File: src/rtl/phase_timer_if.sv
// Handshake bundle between the traffic-light controller and its phase timer.
// The controller drives start/length and reads back flicker, done, busy and
// the remaining seconds.
interface phase_timer_if;
  logic       t_start;
  logic [4:0] t_length;
  logic       t_flicker;
  logic       t_done;
  logic       t_busy;
  logic [4:0] t_remaining;

  // Controller side: issues start requests, observes timer status.
  modport master (
    output t_start,
    output t_length,
    input  t_flicker,
    input  t_done,
    input  t_busy,
    input  t_remaining
  );

  // Timer side: accepts start requests, reports status.
  modport slave (
    input  t_start,
    input  t_length,
    output t_flicker,
    output t_done,
    output t_busy,
    output t_remaining
  );
endinterface

File: src/rtl/phase_timer.sv
// Phase countdown timer for the traffic-light controller.
// A prescaler divides clk into half-second ticks; a half-second counter is
// loaded with twice the requested duration and counts down to zero. The last
// FLICKER_SECS seconds of a phase produce a half-second flicker strobe, and
// expiry raises a sticky done flag that only a new start clears.
// All outputs come straight from flops whose next values are computed from
// the next state, so output timing matches the internal state exactly and no
// input reaches an output combinationally.
module phase_timer #(
  parameter int unsigned HALF_SEC_TICKS = 32'd25_000_000,
  parameter logic [4:0]  FLICKER_SECS   = 5'd5
) (
  input  logic        clk,
  input  logic        reset,
  phase_timer_if.slave tif
);

  typedef enum logic [1:0] {
    ST_IDLE    = 2'd0,
    ST_RUN     = 2'd1,
    ST_EXPIRED = 2'd2
  } state_e;

  // Prescaler value on which a half-second tick is taken.
  localparam logic [31:0] PRE_LAST     = HALF_SEC_TICKS - 32'd1;
  // Flicker window expressed in half-seconds.
  localparam logic [5:0]  FLICK_HALVES = {FLICKER_SECS, 1'b0};

  state_e      state_q, state_d;
  logic [31:0] pre_q, pre_d;
  logic [5:0]  half_cnt_q, half_cnt_d;
  logic        done_q, done_d;
  logic        flicker_q, flicker_d;
  logic        busy_q, busy_d;
  logic [4:0]  remaining_q, remaining_d;
  logic [5:0]  rem_sum_s;

  // Next-state logic: start always wins, otherwise the FSM advances.
  always_comb begin
    state_d    = state_q;
    pre_d      = pre_q;
    half_cnt_d = half_cnt_q;
    done_d     = done_q;

    if (tif.t_start) begin
      half_cnt_d = {tif.t_length, 1'b0};
      pre_d      = 32'd0;
      if (tif.t_length != 5'd0) begin
        state_d = ST_RUN;
        done_d  = 1'b0;
      end else begin
        // Zero-length phase expires immediately.
        state_d = ST_EXPIRED;
        done_d  = 1'b1;
      end
    end else begin
      case (state_q)
        ST_IDLE: begin
          done_d = 1'b0;
        end
        ST_RUN: begin
          done_d = 1'b0;
          if (pre_q == PRE_LAST) begin
            pre_d = 32'd0;
            if (half_cnt_q == 6'd1) begin
              half_cnt_d = 6'd0;
              state_d    = ST_EXPIRED;
              done_d     = 1'b1;
            end else if (half_cnt_q != 6'd0) begin
              half_cnt_d = half_cnt_q - 6'd1;
            end else begin
              // Unreachable in practice; never wrap below zero.
              half_cnt_d = 6'd0;
              state_d    = ST_EXPIRED;
              done_d     = 1'b1;
            end
          end else begin
            pre_d = pre_q + 32'd1;
          end
        end
        ST_EXPIRED: begin
          done_d = 1'b1;
        end
        default: begin
          state_d    = ST_IDLE;
          pre_d      = 32'd0;
          half_cnt_d = 6'd0;
          done_d     = 1'b0;
        end
      endcase
    end
  end

  // Output next values derived from the next state so registered outputs track it.
  always_comb begin
    busy_d      = 1'b0;
    remaining_d = 5'd0;
    flicker_d   = 1'b0;
    rem_sum_s   = half_cnt_d + 6'd1;

    case (state_d)
      ST_RUN: begin
        busy_d      = 1'b1;
        remaining_d = rem_sum_s[5:1];
        flicker_d   = half_cnt_d[0] & (half_cnt_d <= FLICK_HALVES);
      end
      ST_EXPIRED: begin
        busy_d      = 1'b0;
        remaining_d = 5'd0;
        flicker_d   = 1'b1;
      end
      ST_IDLE: begin
        busy_d      = 1'b0;
        remaining_d = 5'd0;
        flicker_d   = 1'b0;
      end
      default: begin
        busy_d      = 1'b0;
        remaining_d = 5'd0;
        flicker_d   = 1'b0;
      end
    endcase
  end

  // State and output registers, cleared asynchronously by reset.
  always_ff @(posedge clk or posedge reset) begin
    if (reset) begin
      state_q     <= ST_IDLE;
      pre_q       <= 32'd0;
      half_cnt_q  <= 6'd0;
      done_q      <= 1'b0;
      flicker_q   <= 1'b0;
      busy_q      <= 1'b0;
      remaining_q <= 5'd0;
    end else begin
      state_q     <= state_d;
      pre_q       <= pre_d;
      half_cnt_q  <= half_cnt_d;
      done_q      <= done_d;
      flicker_q   <= flicker_d;
      busy_q      <= busy_d;
      remaining_q <= remaining_d;
    end
  end

  assign tif.t_done      = done_q;
  assign tif.t_flicker   = flicker_q;
  assign tif.t_busy      = busy_q;
  assign tif.t_remaining = remaining_q;

endmodule

File: src/flat_wrapper.sv
// flat-port wrapper written by rule: the top's interface ports become plain ports
module phase_timer_flat 
#(
  parameter int unsigned HALF_SEC_TICKS = 32'd25_000_000,
  parameter logic [4:0]  FLICKER_SECS   = 5'd5
)
  (clk, reset, tif_t_start, tif_t_length, tif_t_flicker, tif_t_done, tif_t_busy, tif_t_remaining);
  phase_timer_if tif_i ();
  input  logic clk;
  input  logic reset;
  input wire logic [$bits(tif_i.t_start)-1:0] tif_t_start;
  input wire logic [$bits(tif_i.t_length)-1:0] tif_t_length;
  output wire logic [$bits(tif_i.t_flicker)-1:0] tif_t_flicker;
  output wire logic [$bits(tif_i.t_done)-1:0] tif_t_done;
  output wire logic [$bits(tif_i.t_busy)-1:0] tif_t_busy;
  output wire logic [$bits(tif_i.t_remaining)-1:0] tif_t_remaining;
  assign tif_i.t_start = tif_t_start;
  assign tif_i.t_length = tif_t_length;
  assign tif_t_flicker = tif_i.t_flicker;
  assign tif_t_done = tif_i.t_done;
  assign tif_t_busy = tif_i.t_busy;
  assign tif_t_remaining = tif_i.t_remaining;
  phase_timer #(.HALF_SEC_TICKS(HALF_SEC_TICKS), .FLICKER_SECS(FLICKER_SECS)) u_core (.clk(clk), .reset(reset), .tif(tif_i));
endmodule
File: config.mk
export PLATFORM = ihp-sg13g2
export DESIGN_NAME = phase_timer_flat
export DESIGN_NICKNAME = d
export VERILOG_FILES = /design/src/rtl/phase_timer_if.sv /design/src/rtl/phase_timer.sv /design/src/flat_wrapper.sv
export SDC_FILE = /design/constraint.sdc
export NUM_CORES = 1
export LEC_CHECK = 0
export BUFFER_PORTS_ARGS = -buffer_cell sg13g2_buf_2
export CAP_MARGIN = 10
export CORE_MARGIN = 22
export CORE_UTILIZATION = 39
export CTS_CLUSTER_SIZE = 5
export DETAILED_ROUTE_END_ITERATION = 7
export GPL_ROUTABILITY_DRIVEN = 0
export PLACE_DENSITY = 0.7
export SLEW_MARGIN = 20
export SYNTH_ARGS = -nofsm -noshare
export SYNTH_HDL_FRONTEND = slang
export SYNTH_SLANG_ARGS = --single-unit
File: constraint.sdc
create_clock -name clk -period 1.66 [get_ports clk]
set_input_delay 0.415 -clock clk [delete_from_list [all_inputs] [get_ports clk]]
set_output_delay 0.415 -clock clk [all_outputs]
set_load 0.02 [all_outputs]
==> impl_metrics.env, run 1 <==
export IMPL_status="finished clean"
export IMPL_synth_top_area_cell="dfrbpq_1"
export IMPL_rows=29
export IMPL_synth_seq_area_share_pct=47.5
export IMPL_cts_path_max_buffers=2
export IMPL_tap_cells=0
export IMPL_synth_ff_type="dfrbpq_1"
export IMPL_arrival_ns=1.70
export IMPL_slew_viol_final=0
export IMPL_irDropWorstVdd_mv=4.97
export IMPL_worstPathMaxFanout=5
export IMPL_post_route_drc_count=0
export IMPL_rsz0062_at_grt="true"
export IMPL_drt_wl_total_mm=8.71
export IMPL_maxCapViolCount=0
export IMPL_power_density_nw_per_um2=402
export IMPL_place_area_um2=5170
export IMPL_area_growth_pct=15.4
export IMPL_yosysWarningCount=1
export IMPL_initialDrtViolationCount=174
export IMPL_ys_ff_latch=46
export IMPL_hold_viol_final=0
export IMPL_cts_root_buf="buf_4"
export IMPL_numCtsBuffers=9
export IMPL_overflow=0
export IMPL_cts_reportedPaths_clkPinSlew_ns=0.05
export IMPL_power_share_sequential_pct=70.6
export IMPL_vias=2456
export IMPL_comb_power_share_pct=9.0
export IMPL_fin_crit_ns=1.59
export IMPL_syn_num_nets=319
export IMPL_avgViaCountPerCell=6.40
export IMPL_diodes=0
export IMPL_cp_start_kind="flip-flop"
export IMPL_critical_path_class="flip-flop to flip-flop"
export IMPL_grt_use_total_pct=5.00
export IMPL_grt_start_max_net_pins=9
export IMPL_cts_hold_buf=0
export IMPL_drive_above_1_share_pct=12.8
export IMPL_port_buffers=15
export IMPL_worstSkewPairLatency_ns=0.23
export IMPL_ios=16
export IMPL_max_freq_mhz=631
export IMPL_drtPass1Iterations=4
export IMPL_hold_class="flip-flop to flip-flop"
export IMPL_dieHeight_um=154
export IMPL_grt_first_pass_wirelength_mm=13.9
export IMPL_die_w_um=154
export IMPL_die_area_um2=23800
export IMPL_power_switching_uw=380
export IMPL_critPathRequiredTime_ns=1.78
export IMPL_grt_pass1_vias=2378
export IMPL_final_cell_mix="buf_1 (50), o21ai_1 (48), dfrbpq_1 (42)"
export IMPL_core_um2=12000
export IMPL_antenna_found_initial=0
export IMPL_cts_num_sinks=46
export IMPL_final_common_cell="buf_1"
export IMPL_avgSynthCellArea_um2=15.3
export IMPL_intPower_mw=1.82
export IMPL_setup_viol=0
export IMPL_cp_end_kind="flip-flop"
export IMPL_drv_fanout=0
export IMPL_cts_tree="done"
export IMPL_worst_pin_slew_ns=0.246
export IMPL_start_util_pct=39.4
export IMPL_final_util_pct=45.4
export IMPL_yosysTopAreaCellShare_pct=47.5
export IMPL_post_route_period_util_pct=95.5
export IMPL_fin_nets=392
export IMPL_wl_per_cell_um=22.7
export IMPL_p_clk_share_pct=20.3
export IMPL_fillers=747
export IMPL_netlist_top_cells_area="dfrbpq_1 (47%), o21ai_1 (9.2%), nor2_1 (4.6%), nand2_1 (4.1%), a21oi_1 (4.0%)"
export IMPL_slew_headroom_pct=90.2
export IMPL_ant_nets=0
export IMPL_design_area_um2=5470
export IMPL_ys_types=27
export IMPL_h_tree_depth=3
export IMPL_netlist_area_um2=4740
export IMPL_synthCells=311
export IMPL_dp_hpwl_mm=6.60
export IMPL_swShare_pct=17.3
export IMPL_leakagePower_nw=430
export IMPL_skew_ns=0.00787
cell families (layout without fill, tap and decap cells):
| logic type | Yosys count | after routing | share of synthesized area (%) |
|---|---|---|---|
| simple gates | 140 | 140 | 27.1 |
| compound gates | 87 | 87 | 17.8 |
| flops | 46 | 46 | 47.5 |
| buf+inv | 27 | 100 | 3.71 |
| mux | 7 | 7 | 2.68 |
| xor+xnor | 4 | 4 | 1.22 |
metal layers:
layer | routed length [um] | track usage, % | part of all wire [%]
Metal5 | 0 | 0 | 0
Metal2 | 4590 | 12.4 | 53
Metal3 | 3750 | 8.08 | 43
Metal4 | 366 | 0 | 4.2
layout make-up:
class | count | area, um2 | area share, %
Timing Repair Buffer | 74 | 615 | 11.2
Sequential cell | 46 | 2260 | 41.3
Multi-Input combinational cell | 238 | 2370 | 43.3
Clock inverter | 2 | 10.9 | 0.199
Inverter | 15 | 87.1 | 1.59
Clock buffer | 9 | 131 | 2.39
synth_stat cells (3+ instances only):
| cell type | number |
|---|---|
| a22oi_1 | 5 |
| nand2b_1 | 5 |
| nand3_1 | 19 |
| or3_1 | 4 |
| mux2_1 | 7 |
| nand4_1 | 7 |
| dfrbpq_1 | 46 |
| nand3b_1 | 7 |
| nor3_1 | 14 |
| and3_1 | 3 |
| nor4_1 | 8 |
| or4_1 | 3 |
| a21o_1 | 13 |
| nand2_1 | 27 |
| nor2b_1 | 6 |
| nor2_1 | 30 |
| inv_1 | 15 |
| and2_1 | 3 |
| a21oi_1 | 21 |
| o21ai_1 | 48 |
| buf_1 | 11 |
worst paths after layout:
check / startpoint / endpoint / slack (ns) / cells after the start
min: u_core.pre_q[5]$_DFFE_PP0P_ / u_core.pre_q[5]$_DFFE_PP0P_ / 0.30 / 1
max in group asynchronous: reset / u_core.pre_q[27]$_DFFE_PP0P_ / 0.84 / 4
max: u_core.pre_q[18]$_DFFE_PP0P_ / u_core.tif.t_remaining[3]$_DFF_PP0_ / 0.07 / 8
min in group asynchronous: reset / u_core.pre_q[30]$_DFFE_PP0P_ / 0.51 / 2
max reg2reg: u_core.pre_q[18]$_DFFE_PP0P_ / u_core.tif.t_remaining[3]$_DFF_PP0_ / 0.07 / 8
min reg2reg: u_core.pre_q[5]$_DFFE_PP0P_ / u_core.pre_q[5]$_DFFE_PP0P_ / 0.30 / 1
per-stage QoR:
| stage | setup slack [ns] | power (mW) | TNS, ns | hold WS, ns | std cells |
|---|---|---|---|---|---|
| after global routing | -0.0128 | 2.27 | -0.0239 | 0.321 | 384 |
| after floorplan | 0.00480 | 1.69 | 0 | 0.270 | 311 |
| after CTS | -0.00437 | 2.20 | -0.00780 | 0.303 | 373 |
| final | 0.0742 | 2.20 | 0 | 0.301 | 384 |
| after global placement | 0.00390 | 1.76 | 0 | 0.287 | 362 |
| after detailed placement | -0.0327 | 1.76 | -0.0691 | 0.290 | 362 |
power by group through the flow:
stage / registers [mW] / clock network (mW) / logic (mW)
2_1_floorplan: 1.58 / 0 / 0.110
3_3_place_gp: 1.57 / 0 / 0.185
3_5_place_dp: 1.57 / 0 / 0.188
4_1_cts: 1.55 / 0.462 / 0.189
5_1_grt: 1.55 / 0.502 / 0.220
6_report: 1.55 / 0.447 / 0.199
registers in the layout, indices dropped and copies added (netlist names):
| register | flops |
|---|---|
| u_core.tif.t_done | 1 |
| u_core.tif.t_flicker | 1 |
| u_core.half_cnt_q | 6 |
| u_core.pre_q | 32 |
| u_core.state_q | 1 |
| u_core.tif.t_remaining | 5 |
timing repair:
item / CTS / global route
gates cloned: 0 / 0
endpoints found under the hold margin: 0 / 0
resized for setup: 1 / 16
pin swaps: 1 / 9
setup buffers: 0 / 11
endpoints found under the setup margin: 4 / 24
critical path, cell delays in order, from the launching register on:
cell      delay (ns)
dfrbpq_2        0.21
and4_2          0.21
nand4_1         0.17
or4_1           0.29
mux2_1          0.16
a22oi_1         0.14
buf_2           0.13
a21o_1          0.11
a21oi_1         0.05
(Power assumes the default switching activity.)
==> inputs of run 2 (changes only) <==
--- a/config.mk
+++ b/config.mk
@@ -12,7 +12,7 @@
 export CTS_CLUSTER_SIZE = 5
 export DETAILED_ROUTE_END_ITERATION = 7
 export GPL_ROUTABILITY_DRIVEN = 0
-export PLACE_DENSITY = 0.7
+export PLACE_DENSITY = 0.67
 export SLEW_MARGIN = 20
 export SYNTH_ARGS = -nofsm -noshare
 export SYNTH_HDL_FRONTEND = slang
==> constraint.sdc (replaced) <==
create_clock -name clk -period 1.97 [get_ports clk]
set_input_delay 0.4925 -clock clk [delete_from_list [all_inputs] [get_ports clk]]
set_output_delay 0.4925 -clock clk [all_outputs]
set_load 0.02 [all_outputs]
==> run 2 against run 1 <==
Largest cell class unchanged; critical endpoint is now u_core.tif.t_remaining[4]$_DFF_PP0_; utilization shrank 2.8 points; setup slack gained 0.037 ns; total power shrank 17%; critical path type unchanged; clock-buffer cell count is the same; cell area shrank 6.1%; combinational power shrank 25%; register-to-register slack gained 0.04 ns; via count shrank 2.5%; sequential power shrank 15%.
==> impl_metrics.env, run 2 (synthesized netlist as in run 1, its figures left out) <==
export IMPL_dp_hpwl_mm=6.33
export IMPL_numCtsBuffers=9
export IMPL_multi_input_area_um2=2320
export IMPL_power_density_nw_per_um2=356
export IMPL_rsz0062_at_grt="false"
export IMPL_cts_num_sinks=46
export IMPL_worstSkewPairLatency_ns=0.23
export IMPL_cts_tree="done"
export IMPL_r2r_cells=7
export IMPL_fillers=760
export IMPL_max_freq_mhz=538
export IMPL_maxCapViolCount=0
export IMPL_wl_per_cell_um=23.4
export IMPL_place_area_um2=5000
export IMPL_overflow=0
export IMPL_seq_area_um2=2250
export IMPL_cp_start_kind="flip-flop"
export IMPL_grt_first_pass_wirelength_mm=13.5
export IMPL_diodes=0
export IMPL_critical_path_class="flip-flop to flip-flop"
export IMPL_status="finished clean"
export IMPL_drtPass1Iterations=4
export IMPL_hold_viol_final=0
export IMPL_r2r_slack_ns=0.11
export IMPL_grt_start_max_net_pins=9
export IMPL_final_common_cell="o21ai_1"
export IMPL_arrival_ns=1.97
export IMPL_cp_end_kind="flip-flop"
export IMPL_endpoint="u_core.tif.t_remaining[4]$_DFF_PP0_"
export IMPL_grt_use_total_pct=4.86
export IMPL_post_cts_setup_buffers=0
export IMPL_h_tree_depth=3
export IMPL_worst_r2r_startpoint="u_core.pre_q[2]$_DFFE_PP0P_"
export IMPL_drt_wl_total_mm=8.26
export IMPL_final_cell_mix="o21ai_1 (48), dfrbpq_1 (46), nor2_1 (30)"
export IMPL_post_route_drc_count=0
export IMPL_fin_nets=361
export IMPL_cts_path_max_buffers=2
export IMPL_avgViaCountPerCell=6.78
export IMPL_hold_class="flip-flop to flip-flop"
export IMPL_setup_slack_ns=0.111
export IMPL_start_util_pct=39.4
export IMPL_slew_headroom_pct=86.5
export IMPL_largest_register="u_core.pre_q"
export IMPL_cts_resized=0
export IMPL_grt_pass1_vias=2269
export IMPL_leakagePower_nw=447
export IMPL_crit_start="u_core.pre_q[2]$_DFFE_PP0P_"
export IMPL_antenna_found_initial=0
export IMPL_ios=16
export IMPL_vias=2394
export IMPL_critPathRequiredTime_ns=2.08
export IMPL_cts_hold_buf=0
export IMPL_irDropWorstVdd_mv=4.44
export IMPL_total_power_mw=1.83
export IMPL_place_ws_ns=0.151
export IMPL_post_route_period_util_pct=94.4
export IMPL_slew_viol_final=0
export IMPL_worstPathMaxFanout=8
export IMPL_worst_r2r_endpoint="u_core.tif.t_remaining[4]$_DFF_PP0_"
export IMPL_rows=29
export IMPL_design_area_um2=5140
export IMPL_cts_root_buf="buf_4"
export IMPL_initialDrtViolationCount=79
export IMPL_die_w_um=154
export IMPL_finalSetupTns_ns=0
export IMPL_cts_reportedPaths_clkPinSlew_ns=0.04
export IMPL_skew_ns=0.00544
export IMPL_worst_pin_slew_ns=0.337
export IMPL_tap_cells=0
export IMPL_dieHeight_um=154
export IMPL_core_um2=12000
export IMPL_ant_nets=0
export IMPL_die_area_um2=23800
export IMPL_drv_fanout=0
export IMPL_largest_reg_flops=32
export IMPL_port_buffers=15
export IMPL_area_growth_pct=8.34
export IMPL_drive_above_1_share_pct=7.65
export IMPL_setup_viol=0
export IMPL_fin_crit_ns=1.86
==> run 2: cell count changes in the layout (fill, tap and decap cells not counted), moves of 2 or more <==
cell | before | now
and4_1 | 0 | 2
and4_2 | 2 | 0
nor4_1 | 5 | 8
buf_8 | 2 | 0
buf_1 | 50 | 26
dfrbpq_1 | 42 | 46
nor4_2 | 4 | 1
dfrbpq_2 | 4 | 0
buf_2 | 21 | 16
==> run 2: cell type report <==
class | instances | share of cell area, %
multi-input cells | 238 | 45.0
flip-flops and latches | 46 | 43.8
repair buffers | 43 | 6.78
clock buffers | 9 | 2.54
inverters | 15 | 1.59
clock inverters | 2 | 0.212
==> run 2: worst min path at each step <==
stage | depth (start not counted) | startpoint | slack, ns | endpoint
after global placement | 1 | u_core.pre_q[5]$_DFFE_PP0P_ | 0.29 | u_core.pre_q[5]$_DFFE_PP0P_
after floorplan | 1 | u_core.pre_q[5]$_DFFE_PP0P_ | 0.27 | u_core.pre_q[5]$_DFFE_PP0P_
after CTS | 1 | u_core.pre_q[5]$_DFFE_PP0P_ | 0.31 | u_core.pre_q[5]$_DFFE_PP0P_
after detailed placement | 1 | u_core.pre_q[5]$_DFFE_PP0P_ | 0.29 | u_core.pre_q[5]$_DFFE_PP0P_
after global routing | 1 | u_core.pre_q[5]$_DFFE_PP0P_ | 0.32 | u_core.pre_q[5]$_DFFE_PP0P_
final | 1 | u_core.pre_q[5]$_DFFE_PP0P_ | 0.30 | u_core.pre_q[5]$_DFFE_PP0P_
==> run 2: worst max-delay path, stage by stage (launching register included) <==
cell	delay, ns
dfrbpq_1	0.23
and4_1	0.28
nand4_1	0.17
nor4_1	0.32
mux2_1	0.24
a22oi_1	0.21
nand3_1	0.14
mux2_1	0.16
==> run 2: where the power goes <==
part           switching [mW]  internal (mW)
Sequential             0.0185           1.29
Clock                   0.197          0.171
Combinational          0.0927         0.0563
==> run 2: metrics by stage <==
step,utilization (%),cells,hold WS [ns]
6_report,42.7,353,0.304
3_5_place_dp,41.5,342,0.294
4_1_cts,42.7,353,0.307
5_1_grt,42.7,353,0.319
3_3_place_gp,41.5,342,0.289
2_1_floorplan,-,311,0.270
==> run 2: per-layer routing <==
metal	wire [um]	global-route usage (%)
Metal2	4190	12.3
Metal3	3660	7.59
Metal4	410	0.156
Metal5	0	0
==> inputs of run 3 (changes only) <==
--- a/config.mk
+++ b/config.mk
@@ -8,11 +8,11 @@
 export BUFFER_PORTS_ARGS = -buffer_cell sg13g2_buf_2
 export CAP_MARGIN = 10
 export CORE_MARGIN = 22
-export CORE_UTILIZATION = 39
+export CORE_UTILIZATION = 55
 export CTS_CLUSTER_SIZE = 5
 export DETAILED_ROUTE_END_ITERATION = 7
 export GPL_ROUTABILITY_DRIVEN = 0
-export PLACE_DENSITY = 0.67
+export PLACE_DENSITY = 0.86
 export SLEW_MARGIN = 20
 export SYNTH_ARGS = -nofsm -noshare
 export SYNTH_HDL_FRONTEND = slang
==> run 3 against run 2 <==
Non-clock buffer count is the same; utilization grew 19 points; critical endpoint unchanged; flip-flop and latch count is the same; largest power group unchanged; via count grew 1.5%; critical path type unchanged; cell area grew 0.32%; final cell count is the same; highest routed layer unchanged; routed wire length grew 3.5%; sequential share of layout area shrank 0.14 points.
==> impl_metrics.env, run 3 (synthesized netlist as in run 1, its figures left out) <==
export IMPL_largest_reg_flops=32
export IMPL_slew_viol_final=0
export IMPL_drive_above_1_share_pct=8.22
export IMPL_cts_reportedPaths_clkPinSlew_ns=0.05
export IMPL_initialDrtViolationCount=151
export IMPL_antenna_found_initial=0
export IMPL_final_cell_mix="o21ai_1 (48), dfrbpq_1 (46), nor2_1 (30)"
export IMPL_numCtsBuffers=9
export IMPL_critPathRequiredTime_ns=2.09
export IMPL_power_share_sequential_pct=71.3
export IMPL_skew_ns=0.00426
export IMPL_cts_num_sinks=46
export IMPL_status="finished clean"
export IMPL_drv_fanout=0
export IMPL_tap_cells=0
export IMPL_comb_power_share_pct=8.2
export IMPL_port_buffers=15
export IMPL_power_density_nw_per_um2=357
export IMPL_drt_wl_total_mm=8.55
export IMPL_leakagePower_nw=227
export IMPL_fillers=433
export IMPL_ant_nets=0
export IMPL_setup_viol=0
export IMPL_die_w_um=137
export IMPL_final_common_cell="o21ai_1"
export IMPL_grt_start_max_net_pins=9
export IMPL_worst_pin_slew_ns=0.392
export IMPL_grt_first_pass_wirelength_mm=13.8
export IMPL_metal2Wirelength_mm=4.42
export IMPL_finalSetupTns_ns=0
export IMPL_area_growth_pct=8.68
export IMPL_arrival_ns=1.95
export IMPL_avgViaCountPerCell=6.88
export IMPL_core_um2=8400
export IMPL_final_util_pct=61.4
export IMPL_slew_headroom_pct=84.4
export IMPL_critical_path_class="flip-flop to flip-flop"
export IMPL_grt_use_total_pct=6.36
export IMPL_fin_crit_ns=1.83
export IMPL_ios=16
export IMPL_metal3_length_mm=3.71
export IMPL_cts_hold_buf=0
export IMPL_h_tree_depth=3
export IMPL_swShare_pct=17.4
export IMPL_maxCapViolCount=0
export IMPL_die_area_um2=18700
export IMPL_start_util_pct=56.5
export IMPL_cts_path_max_buffers=2
export IMPL_vias=2429
export IMPL_rsz0062_at_grt="false"
export IMPL_wl_per_cell_um=24.2
export IMPL_dp_hpwl_mm=6.59
export IMPL_cts_root_buf="buf_4"
export IMPL_cp_end_kind="flip-flop"
export IMPL_irDropWorstVdd_mv=2.31
export IMPL_diodes=0
export IMPL_hold_viol_final=0
export IMPL_overflow=0
export IMPL_drtPass1Iterations=4
export IMPL_post_route_drc_count=0
export IMPL_p_clk_share_pct=20.5
export IMPL_worstPathMaxFanout=8
export IMPL_largest_register="u_core.pre_q"
export IMPL_worstSkewPairLatency_ns=0.24
export IMPL_intPower_mw=1.52
export IMPL_dieHeight_um=137
export IMPL_max_freq_mhz=547
export IMPL_cts_tree="done"
export IMPL_power_switching_uw=320
export IMPL_hold_class="flip-flop to flip-flop"
export IMPL_fin_nets=361
export IMPL_cp_start_kind="flip-flop"
export IMPL_rows=24
export IMPL_metal4WireLength_um=422
export IMPL_post_route_period_util_pct=92.8
export IMPL_grt_pass1_vias=2283
run 3: cell types whose count changed in the layout (fill, tap and decap cells not counted):
cell | before | now
buf_2 | 16 | 17
buf_4 | 10 | 9
nor4_1 | 8 | 6
nor4_2 | 1 | 3
run 3: path summary, 6_finish.rpt:
check                                            start                                   to  slack, ns  cells after the start
max                        u_core.pre_q[1]$_DFFE_PP0P_  u_core.tif.t_remaining[4]$_DFF_PP0_       0.14                      7
min                        u_core.pre_q[5]$_DFFE_PP0P_          u_core.pre_q[5]$_DFFE_PP0P_       0.30                      1
max reg2reg                u_core.pre_q[1]$_DFFE_PP0P_  u_core.tif.t_remaining[4]$_DFF_PP0_       0.14                      7
min reg2reg                u_core.pre_q[5]$_DFFE_PP0P_          u_core.pre_q[5]$_DFFE_PP0P_       0.30                      1
max in group asynchronous                        reset         u_core.pre_q[19]$_DFFE_PP0P_       0.95                      4
min in group asynchronous                        reset          u_core.pre_q[5]$_DFFE_PP0P_       0.60                      2
run 3: layer usage:
layer | vias to the layer above | global-route usage [%] | part of all wire (%)
Metal5 | - | 0 | 0
Metal4 | 0 | 0.123 | 4.9
Metal3 | 87 | 9.85 | 43
Metal2 | 1107 | 16.3 | 52
Metal1 | 1235 | - | -
run 3: stage by stage:
stage / setup slack (ns) / power, mW / hold WS [ns] / std cells / cell area [um2]
floorplan: 0.294 / 1.43 / 0.270 / 311 / 4740
global placement: 0.212 / 1.47 / 0.285 / 342 / 4990
detailed placement: 0.116 / 1.48 / 0.290 / 342 / 4990
CTS: 0.0998 / 1.85 / 0.304 / 353 / 5130
global route: 0.0488 / 1.90 / 0.331 / 353 / 5160
finish: 0.142 / 1.84 / 0.303 / 353 / 5160
run 3: power by group through the flow:
stage / clock network (mW) / logic (mW) / registers (mW)
final: 0.377 / 0.151 / 1.31
after global placement: 0 / 0.144 / 1.33
after global routing: 0.425 / 0.166 / 1.31
after floorplan: 0 / 0.0925 / 1.33
after CTS: 0.385 / 0.150 / 1.31
after detailed placement: 0 / 0.150 / 1.33
run 3: repair_timing:
item,4_1_cts,5_1_grt
setup endpoints to repair,0,1
setup buffers,0,0
gates resized for setup,0,2
run 3: critical path, stage by stage (launching register included):
cell	delay (ns)
dfrbpq_1	0.23
and4_1	0.28
nand4_1	0.23
nor4_2	0.23
mux2_1	0.22
a22oi_1	0.21
nand3_1	0.15
mux2_1	0.15
run 3: final cells by class:
class                      instances  area, um2  share of cell area [%]
multi-input combinational        238       2340                    45.3
clock inverter                     2       10.9                   0.211
inverter                          15       81.6                    1.58
clock buffer                       9        131                    2.53
sequential                        46       2250                    43.7
timing repair buffer              43        343                    6.65
